===== src/rtl/spi_pkg.sv =====
// Shared constants for the SPI front end: channel indices and the
// default debounce configuration of the input conditioner.
package spi_pkg;

    localparam int CH_CS   = 0;
    localparam int CH_SCLK = 1;
    localparam int CH_MOSI = 2;

    localparam int DEF_WIDTH         = 3;
    localparam int DEF_COUNTER_WIDTH = 3;
    localparam int DEF_WAIT_TIME     = 3;

    // cs idles high, sclk and mosi idle low
    localparam logic [DEF_WIDTH-1:0] DEF_RESET_VAL = 3'b001;

endpackage


===== src/rtl/spi_input_conditioner_bit.sv =====
// One conditioner channel: two-flop synchronizer, stability counter and
// registered rising/falling strobes that coincide with the level change.
module input_conditioner_bit
    import spi_pkg::*;
#(
    parameter int   COUNTER_WIDTH = DEF_COUNTER_WIDTH,
    parameter int   WAIT_TIME     = DEF_WAIT_TIME,
    parameter logic RESET_VAL     = 1'b0
) (
    input  logic clk,
    input  logic rst_n,
    input  logic noisy,
    output logic conditioned,
    output logic positive_edge,
    output logic negative_edge
);

    localparam logic [COUNTER_WIDTH-1:0] WAIT_CNT = COUNTER_WIDTH'(WAIT_TIME);
    localparam logic [COUNTER_WIDTH-1:0] CNT_ONE  = COUNTER_WIDTH'(1);

    logic                     r_sync0;
    logic                     r_sync1;
    logic                     r_level;
    logic [COUNTER_WIDTH-1:0] r_count;
    logic                     r_pos;
    logic                     r_neg;

    // NOTE: all state uses non-blocking assignments so every flop samples
    // pre-edge values; the synchronizer is reset to the idle level too, so
    // reset release never looks like an input change.
    always_ff @(posedge clk or negedge rst_n) begin
        if (!rst_n) begin
            r_sync0 <= RESET_VAL;
            r_sync1 <= RESET_VAL;
            r_level <= RESET_VAL;
            r_count <= '0;
            r_pos   <= 1'b0;
            r_neg   <= 1'b0;
        end else begin
            r_sync0 <= noisy;
            r_sync1 <= r_sync0;
            r_pos   <= 1'b0;
            r_neg   <= 1'b0;
            if (r_sync1 == r_level) begin
                r_count <= '0;
            end else if (r_count == WAIT_CNT) begin
                // Disagreement held for WAIT_TIME+1 cycles: accept it
                r_level <= r_sync1;
                r_count <= '0;
                r_pos   <= r_sync1;
                r_neg   <= ~r_sync1;
            end else begin
                r_count <= r_count + CNT_ONE;
            end
        end
    end

    assign conditioned   = r_level;
    assign positive_edge = r_pos;
    assign negative_edge = r_neg;

endmodule


===== src/rtl/spi_input_conditioner.sv =====
// Conditions the raw SPI pins (cs, sclk, mosi) into clean levels and edge
// strobes for the slave FSM; one independent channel per pin.
module spi_input_conditioner
    import spi_pkg::*;
#(
    parameter int               WIDTH         = DEF_WIDTH,
    parameter int               COUNTER_WIDTH = DEF_COUNTER_WIDTH,
    parameter int               WAIT_TIME     = DEF_WAIT_TIME,
    parameter logic [WIDTH-1:0] RESET_VAL     = DEF_RESET_VAL
) (
    input  logic             clk,
    input  logic             rst_n,
    input  logic [WIDTH-1:0] noisy,
    output logic [WIDTH-1:0] conditioned,
    output logic [WIDTH-1:0] positive_edge,
    output logic [WIDTH-1:0] negative_edge
);

    for (genvar i = 0; i < WIDTH; i++) begin : g_ch
        input_conditioner_bit #(
            .COUNTER_WIDTH (COUNTER_WIDTH),
            .WAIT_TIME     (WAIT_TIME),
            .RESET_VAL     (RESET_VAL[i])
        ) u_ch (
            .clk           (clk),
            .rst_n         (rst_n),
            .noisy         (noisy[i]),
            .conditioned   (conditioned[i]),
            .positive_edge (positive_edge[i]),
            .negative_edge (negative_edge[i])
        );
    end

endmodule

===== config.mk =====
export PLATFORM = asap7
export DESIGN_NAME = spi_input_conditioner
export DESIGN_NICKNAME = d
export VERILOG_FILES = /design/src/rtl/spi_pkg.sv /design/src/rtl/spi_input_conditioner_bit.sv /design/src/rtl/spi_input_conditioner.sv
export SDC_FILE = /design/constraint.sdc
export NUM_CORES = 1
export LEC_CHECK = 0
export BUFFER_PORTS_ARGS = -buffer_cell BUFx2_ASAP7_75t_R
export CAP_MARGIN = 20
export CORE_MARGIN = 2
export CORE_UTILIZATION = 60
export CORNER = WC
export DETAILED_ROUTE_END_ITERATION = 16
export HOLD_SLACK_MARGIN = 15.0
export PLACE_DENSITY_LB_ADDON = 0.2
export SLEW_MARGIN = 20
export SYNTH_ARGS = -nofsm -noshare
export SYNTH_HDL_FRONTEND = slang
export SYNTH_SLANG_ARGS = --single-unit

===== constraint.sdc =====
# times in ps, capacitances in fF
create_clock -name clk -period 450 [get_ports clk]
set_input_delay 90 -clock clk [delete_from_list [all_inputs] [get_ports clk]]
set_output_delay 90 -clock clk [all_outputs]
set_load 1 [all_outputs]

### After elaboration in Yosys (flattened, before gate mapping)

Cells that the tools add are included.

* add/subtract/negate cells: 3
* eq/ne operators: 6
* mux-type cells: 18
* bitwise gates (word level): 6
* reduce and logical (&&, ||, !) cells: 3

Operator list (count)
* $mux 3: 6
* $mux 1: 12
* $add 3x1->3 const B: 3
* $eq 3x2->1 const B: 3
* $not 1->1: 6
* $reduce_and 2->1: 3
* $eq 1x1->1: 3

* register bits: 24
* output and inout port bits: 9
* word-level logic and storage cells: 54

### Longest topological paths before layout

Gate-level depths: netlist (run 1).

* depth in word-level cells: 3
* depth in mapped cells: 3
* depth with buffers taken out: 3

### By module

Synthesis (run 1) repeated with hierarchy kept, for this count alone.

* cell total of the unflattened synthesis: 81
* area total of the unflattened synthesis: 14.041 µm²

By module, submodules not included
* input_conditioner_bit: instances 3, cells an instance 27, area an instance 4.680 µm²

### Least setup slack after synthesis (run 1)

No wires, ideal clock.

* kind: reg-to-reg
* from: reg g_ch[0].u_ch.r_level
* to: reg g_ch[0].u_ch.r_count[2]
* setup time: 32.5 ps
* data arrival time: 219.9 ps
* data required time: 417.5 ps
* setup slack: 197.6 ps
* stages on the path, launching flop included: 4
* buffers on the path: 1
* period minus slack after synthesis: 252.4 ps
* cells stage by stage: DFFASRHQNx1 > XOR2x2 > OA211x2 > BUFx6f

* word-level cells in the longest chain between the ends: 2

RTL lines
* from (decl): RTL line spi_input_conditioner_bit.sv:23 `logic r_level;`
* from (signal assigned): RTL line spi_input_conditioner_bit.sv:48 `r_level <= r_sync1;`
* $eq 1x1->1: RTL line spi_input_conditioner_bit.sv:44 `if (r_sync1 == r_level) begin`
* $mux 3: RTL line spi_input_conditioner_bit.sv:44
* to (signal assigned): RTL line spi_input_conditioner_bit.sv:53 `r_count <= r_count + CNT_ONE;`
* to (decl): RTL line spi_input_conditioner_bit.sv:24 `logic [COUNTER_WIDTH-1:0] r_count;`

Every way passes these cells.
A chain may end at the register's enable or synchronous reset.

### Worst setup path in the final report (run 1)

* from: reg g_ch[1].u_ch.r_level
* to: out conditioned[1]

RTL lines
* from (decl): RTL line spi_input_conditioner_bit.sv:23
* from (signal assigned): RTL line spi_input_conditioner_bit.sv:48
* to (decl): RTL line spi_input_conditioner.sv:14 `output logic [WIDTH-1:0] conditioned,`

No word-level cell between the ends.

==> results of run 1 <==
==> layout make-up <==
type	count	area, um2
Sequential cell	24	9.10
Fill cell	110	5.26
Multi-Input combinational cell	33	3.56
Timing Repair Buffer	16	1.17
Tie cell	24	1.05
Tap cell	34	0.991
Inverter	18	0.787
Clock buffer	4	0.394
==> worst register-to-register path: cells and delay by family (launching register included) <==
kind | cells | stage delay [ps]
flip-flops | 1 | 123
AO/OA/AOI/OAI | 2 | 75
AND/OR/NAND/NOR | 1 | 43
==> sequential cells by signal (all words and copies together) (netlist names) <==
register                 cells
g_ch.u_ch.r_sync0            3
g_ch.u_ch.r_sync1            3
g_ch.u_ch.conditioned        3
g_ch.u_ch.r_count            9
g_ch.u_ch.negative_edge      3
g_ch.u_ch.positive_edge      3
==> Yosys cell counts <==
cell type,count
XOR2x2,6
BUFx2,9
AND4x1,5
BUFx6f,3
TIEHIx1,1
AND2x2,6
DFFASRHQNx1,24
AND4x2,1
OA21x2,3
INVx1,18
OA211x2,3
AO21x1,3
NAND2x1,3
NOR2x1,3
==> metal layers <==
layer / part of all wire (%) / vias up / track usage [%]
M7: 0 / - / 0
M6: 0 / 0 / 0
M5: 2.1 / 0 / 1.26
M4: 12 / 6 / 1.65
M3: 50 / 39 / 6.10
M2: 36 / 415 / 6.64
M1: - / 294 / -
==> kinds of logic after synthesis <==
family / Yosys count
buf+inv: 30
simple gates: 18
xor+xnor: 6
flops: 24
compound gates: 9
other cells: 1
==> metrics by stage <==
step           total power, mW  area (um2)  utilization, %
2_1_floorplan            0.101        15.6               -
3_3_place_gp             0.106        16.4            73.7
3_5_place_dp             0.107        16.4            73.7
4_1_cts                  0.132        17.0            76.4
5_1_grt                  0.136        17.0            76.4
6_report                 0.131        17.0            76.4
==> power by group through the flow <==
stage                     registers, mW  logic [mW]  clock network [mW]
after floorplan                  0.0615      0.0397                   0
after global placement           0.0620      0.0436                   0
after detailed placement         0.0625      0.0444                   0
after CTS                        0.0612      0.0451              0.0253
after global routing             0.0623      0.0475              0.0267
final                            0.0611      0.0448              0.0250
==> what timing repair did <==
item | CTS | global route
setup buffers | 0 | 0
hold buffers | 3 | 0
endpoints found under the hold margin | 3 | 0
resized for setup | 0 | 0
==> worst max-delay path by stage <==
| stage | start | to | slack [ps] | cells past startpoint |
|---|---|---|---|---|
| after floorplan | g_ch[0].u_ch.conditioned | g_ch[0].u_ch.r_count[2] | 198 | 3 |
| after global placement | g_ch[2].u_ch.conditioned | conditioned[2] | 199 | 2 |
| after detailed placement | g_ch[1].u_ch.conditioned | conditioned[1] | 194 | 2 |
| after CTS | g_ch[1].u_ch.conditioned | conditioned[1] | 103 | 2 |
| after global routing | g_ch[1].u_ch.conditioned | conditioned[1] | 91 | 2 |
| final | g_ch[1].u_ch.conditioned | conditioned[1] | 105 | 2 |
==> results.toml, run 1 <==
[cells_and_area]
syn2layout_area_growth_pct = 16.9
finalNonFillerCells = 153
n_antenna_cell = 0
mostFrequentLayoutCells = "24 x DFFASRHQNx1, 24 x TIEHIx1, 19 x BUFx2"
drive_gt1_share_pct = 32.8
nets = 125

[detailed_routing]
wl_m4_um = 22
avgViaCountPerCell = 4.93
wl_m2_um = 67
drt-wirelength-per-cell_um = 1.22
wirelength_um = 187
first_pass_iters = 2
initialDrtViolationCount = 25
wl_m3_um = 93
final_antenna_net_count = 0
vias = 754
route.detailed.drc = 0

[synthesis]
synth_compound_area_share_pct = 6.30
yosysTopAreaCell = "DFFASRHQNx1"
postSynthCellCount = 88
ys_top_cells_by_area = "DFFASRHQNx1 62%, XOR2x2 6.6%, INVx1 5.4%, BUFx2 4.5%, AND2x2 3.6%"
synth_top_area_share_pct = 62.4
syn_avg_cell_area_um2 = 0.166
yosys.area_share.adder_pct = 0
yosysSeqAreaShare_pct = 62.4
synthDistinctLibCells = 14
yosys.area_share.simple_pct = 11.5
yosys_warnings = 1
synth_comb_area_leader = "buffers and inverters"
synth_xor_area_share_pct = 6.60
ys_seq_elements = 24
syn_area_um2 = 14.6

[placed_design]
io_buffers = 13
dp_hpwl_um = 142
place_inst = 146
dp_slack_ps = 194
place.gp.congestion = 0.498

[worst_setup_path]
worst_r2r_endpoint = "g_ch[0].u_ch.conditioned"
endpoint_kind = "output port"
path_buf_inv = 2
rrSetupSlack_ps = 191
crit_path_cell_trace = "INVx1, BUFx2"
criticalPathCategory = "reg2out"
cp_data_arrival_time_ps = 255
reg2regPathDepth = 3
cpPeakStageDelay_ps = 116
r2r-start = "g_ch[0].u_ch.r_count[0]"
cp.required_ps = 360
start_kind = "register"
crit_fanout = 3
crit_family = "flip-flops"
cp_slowest_cell = "DFFASRHQNx1"

[clock_network]
cts_made_buffers = 3
htreeDepth = 1
tritoncts = "done"
cts.sinks = 24
clock_path_buffers = 2
clk_pin_slew_ps = 59
insertion_delay_ps = 71
cts-root-buf = "BUFx2"

[floorplan]
ioPinCount = 14
rows = 17
die_y_um = 8.93
coreArea_um2 = 22.3
start_util_pct = 65.4
dieArea_um2 = 79.7
fp.dieW_um = 8.93

[sta]
max_freq_mhz = 2900
finalSetupTns_ps = 0
slew_headroom_pct = 49.5
fin_worst_skew_ps = 7.80
worstMarginPinSlew_ps = 161
drv_slew = 0
post-route-period-util_pct = 76.7
fin_crit_ps = 345
rsz0062_at_grt = "no"
holdWs_ps = 33.8
setup_viol = 0
setup_ws_ps = 105
hold_viol_final = 0

[global_routing]
grt_max_degree = 25
grt_pass1_wl_um = 328
track_usage_pct = 3.19
grt.overflow.total = 0
grt_pass1_vias = 739

[outcome]
outcome = "finished clean"

[pwr]
p_leak_nw = 137
p_per_area_mw_per_mm2 = 7680
pwr-share-clk_pct = 19.1
p_int_uw = 90.7
power_switching_uw = 40.1
ir_drop_mv = 3.19
p_comb_share_pct = 34.2
switching_share_pct = 30.6
pwr-share-seq_pct = 46.7

[run]
drv_cap = 0

[worst_hold_path]
min_path_type = "in2async"
Note: power is estimated with default switching activity, not from simulation.
==> run 2: changes to the inputs <==
- CORE_UTILIZATION: 60 -> 56
- clock period: 450 -> 324 ps (I/O delays scaled with it)
==> run 2 against run 1 <==
Final cell count increased by 8.5%. Clock skew down 0.81 ps. Sequential share of layout area down 2.6 points. Worst setup slack got worse by 92 ps. Register-to-register slack worse by 140 ps. Utilization shrank 3.0 points. Global-route usage shrank 0.14 points. Via count grew 3.8%. Clock power up 39%. Die area rose by 3.9%. Total power grew 45%. Largest cell class unchanged. Largest power group unchanged.
==> results.toml, run 2 (synthesis gave the netlist of run 1 again) <==
[floorplan]
start_util_pct = 59.7
fp.dieW_um = 9.10
die_y_um = 9.10
ioPinCount = 14
dieArea_um2 = 82.8
coreArea_um2 = 24.4
rows = 18

[sta]
slew_headroom_pct = 76.8
max_freq_mhz = 3220
worstMarginPinSlew_ps = 74.4
post-route-period-util_pct = 96.0
drv_slew = 0
fin_worst_skew_ps = 6.99
holdWs_ps = 20.2
setup_ws_ps = 13.0
hold_viol_final = 0
fin_crit_ps = 311
setup_viol = 0

[placed_design]
dp_slack_ps = 75.8
dp_hpwl_um = 151
place_inst = 149
placed_cell_area_um2 = 16.6
place.gp.congestion = 0.479
io_buffers = 13

[clock_network]
tritoncts = "done"
insertion_delay_ps = 71
cts_made_buffers = 3
clk_pin_slew_ps = 59
clock_path_buffers = 2
htreeDepth = 1
cts.sinks = 24
cts-root-buf = "BUFx2"

[detailed_routing]
first_pass_iters = 2
avgViaCountPerCell = 4.72
final_antenna_net_count = 0
drt-wirelength-per-cell_um = 1.17
route.detailed.drc = 0
initialDrtViolationCount = 20
vias = 783
wirelength_um = 195

[cells_and_area]
n_fill_cell = 123
nets = 136
drive_gt1_share_pct = 39.2
n_antenna_cell = 0
largest_register_ffs = 9
stdcell_area_um2 = 17.9
mostFrequentLayoutCell = "BUFx2"
syn2layout_area_growth_pct = 22.9
finalNonFillerCells = 166
mostFrequentLayoutCells = "30 x BUFx2, 24 x DFFASRHQNx1, 24 x TIEHIx1"
regMostFlops = "g_ch.u_ch.r_count"

[worst_setup_path]
start_kind = "register"
cp_data_arrival_time_ps = 246
cp.required_ps = 259
endpoint_kind = "output port"
criticalPathCategory = "reg2out"
crit_fanout = 3

[global_routing]
grt_pass1_wl_um = 315
track_usage_pct = 3.05
grt_pass1_vias = 742
grt.overflow.total = 0
grt_max_degree = 14

[pwr]
p_leak_nw = 148
ir_drop_mv = 5.76
p_per_area_mw_per_mm2 = 10600

[outcome]
outcome = "finished clean"

[run]
drv_cap = 0

[worst_hold_path]
min_path_type = "in2async"
run 2: cell types whose count changed in the layout (fill, tap and decap cells not counted):
cell	delta
INVx2	+1
BUFx2	+11
INVx1	-1
run 2: worst max-delay path: stages (launching register included):
cell and delay [ps]:
DFFASRHQNx1 119, INVx2 24, BUFx2 32
run 2: layer usage:
metal / track usage (%) / vias up / wire (um)
M1: - / 316 / -
M7: 0 / - / 0
M3: 6.28 / 38 / 101
M4: 1.62 / 6 / 20
M5: 1.13 / 0 / 4
M6: 0 / 0 / 0
M2: 5.85 / 423 / 69
run 2: final timing paths:
kind / from / to / slack (ps) / depth (start not counted)
worst max-delay path: g_ch[1].u_ch.conditioned / conditioned[1] / 13 / 2
worst min-delay path: rst_n / g_ch[0].u_ch.conditioned / 20 / 3
worst max register to register: g_ch[1].u_ch.conditioned / g_ch[1].u_ch.r_count[2] / 49 / 3
worst min register to register: g_ch[2].u_ch.r_sync0 / g_ch[2].u_ch.r_sync1 / 60 / 1
max in group asynchronous: rst_n / g_ch[2].u_ch.r_count[1] / 216 / 4
min in group clk: noisy[1] / g_ch[1].u_ch.r_sync0 / 35 / 3
run 2: repair_timing:
item / CTS / global route
endpoints found under the setup margin: 1 / 2
hold endpoints to repair: 16 / 0
hold buffers: 9 / 0
pin swaps: 0 / 0
setup buffers: 1 / 3
gates resized for setup: 0 / 1
cloned: 0 / 0
run 2: cell type report:
type | instances | area (um2) | area share, %
Sequential cell | 24 | 9.10 | 50.8
Tap cell | 36 | 1.05 | 5.86
Inverter | 18 | 0.802 | 4.48
Clock buffer | 4 | 0.394 | 2.20
Multi-Input combinational cell | 33 | 3.56 | 19.9
Timing Repair Buffer | 27 | 1.97 | 11.0
Tie cell | 24 | 1.05 | 5.86
run 2: metrics by stage:
step	total power [mW]	setup TNS [ps]	util, %
after global routing	0.197	-0.888	73.4
after floorplan	0.140	0	-
after detailed placement	0.149	0	67.9
final	0.190	0	73.4
after global placement	0.147	0	67.9
after CTS	0.185	0	72.5
run 2: power by group:
part | switching (mW) | internal [mW]
registers | 0.0125 | 0.0721
clock network | 0.0191 | 0.0156
logic | 0.0264 | 0.0438
total | 0.0581 | 0.131
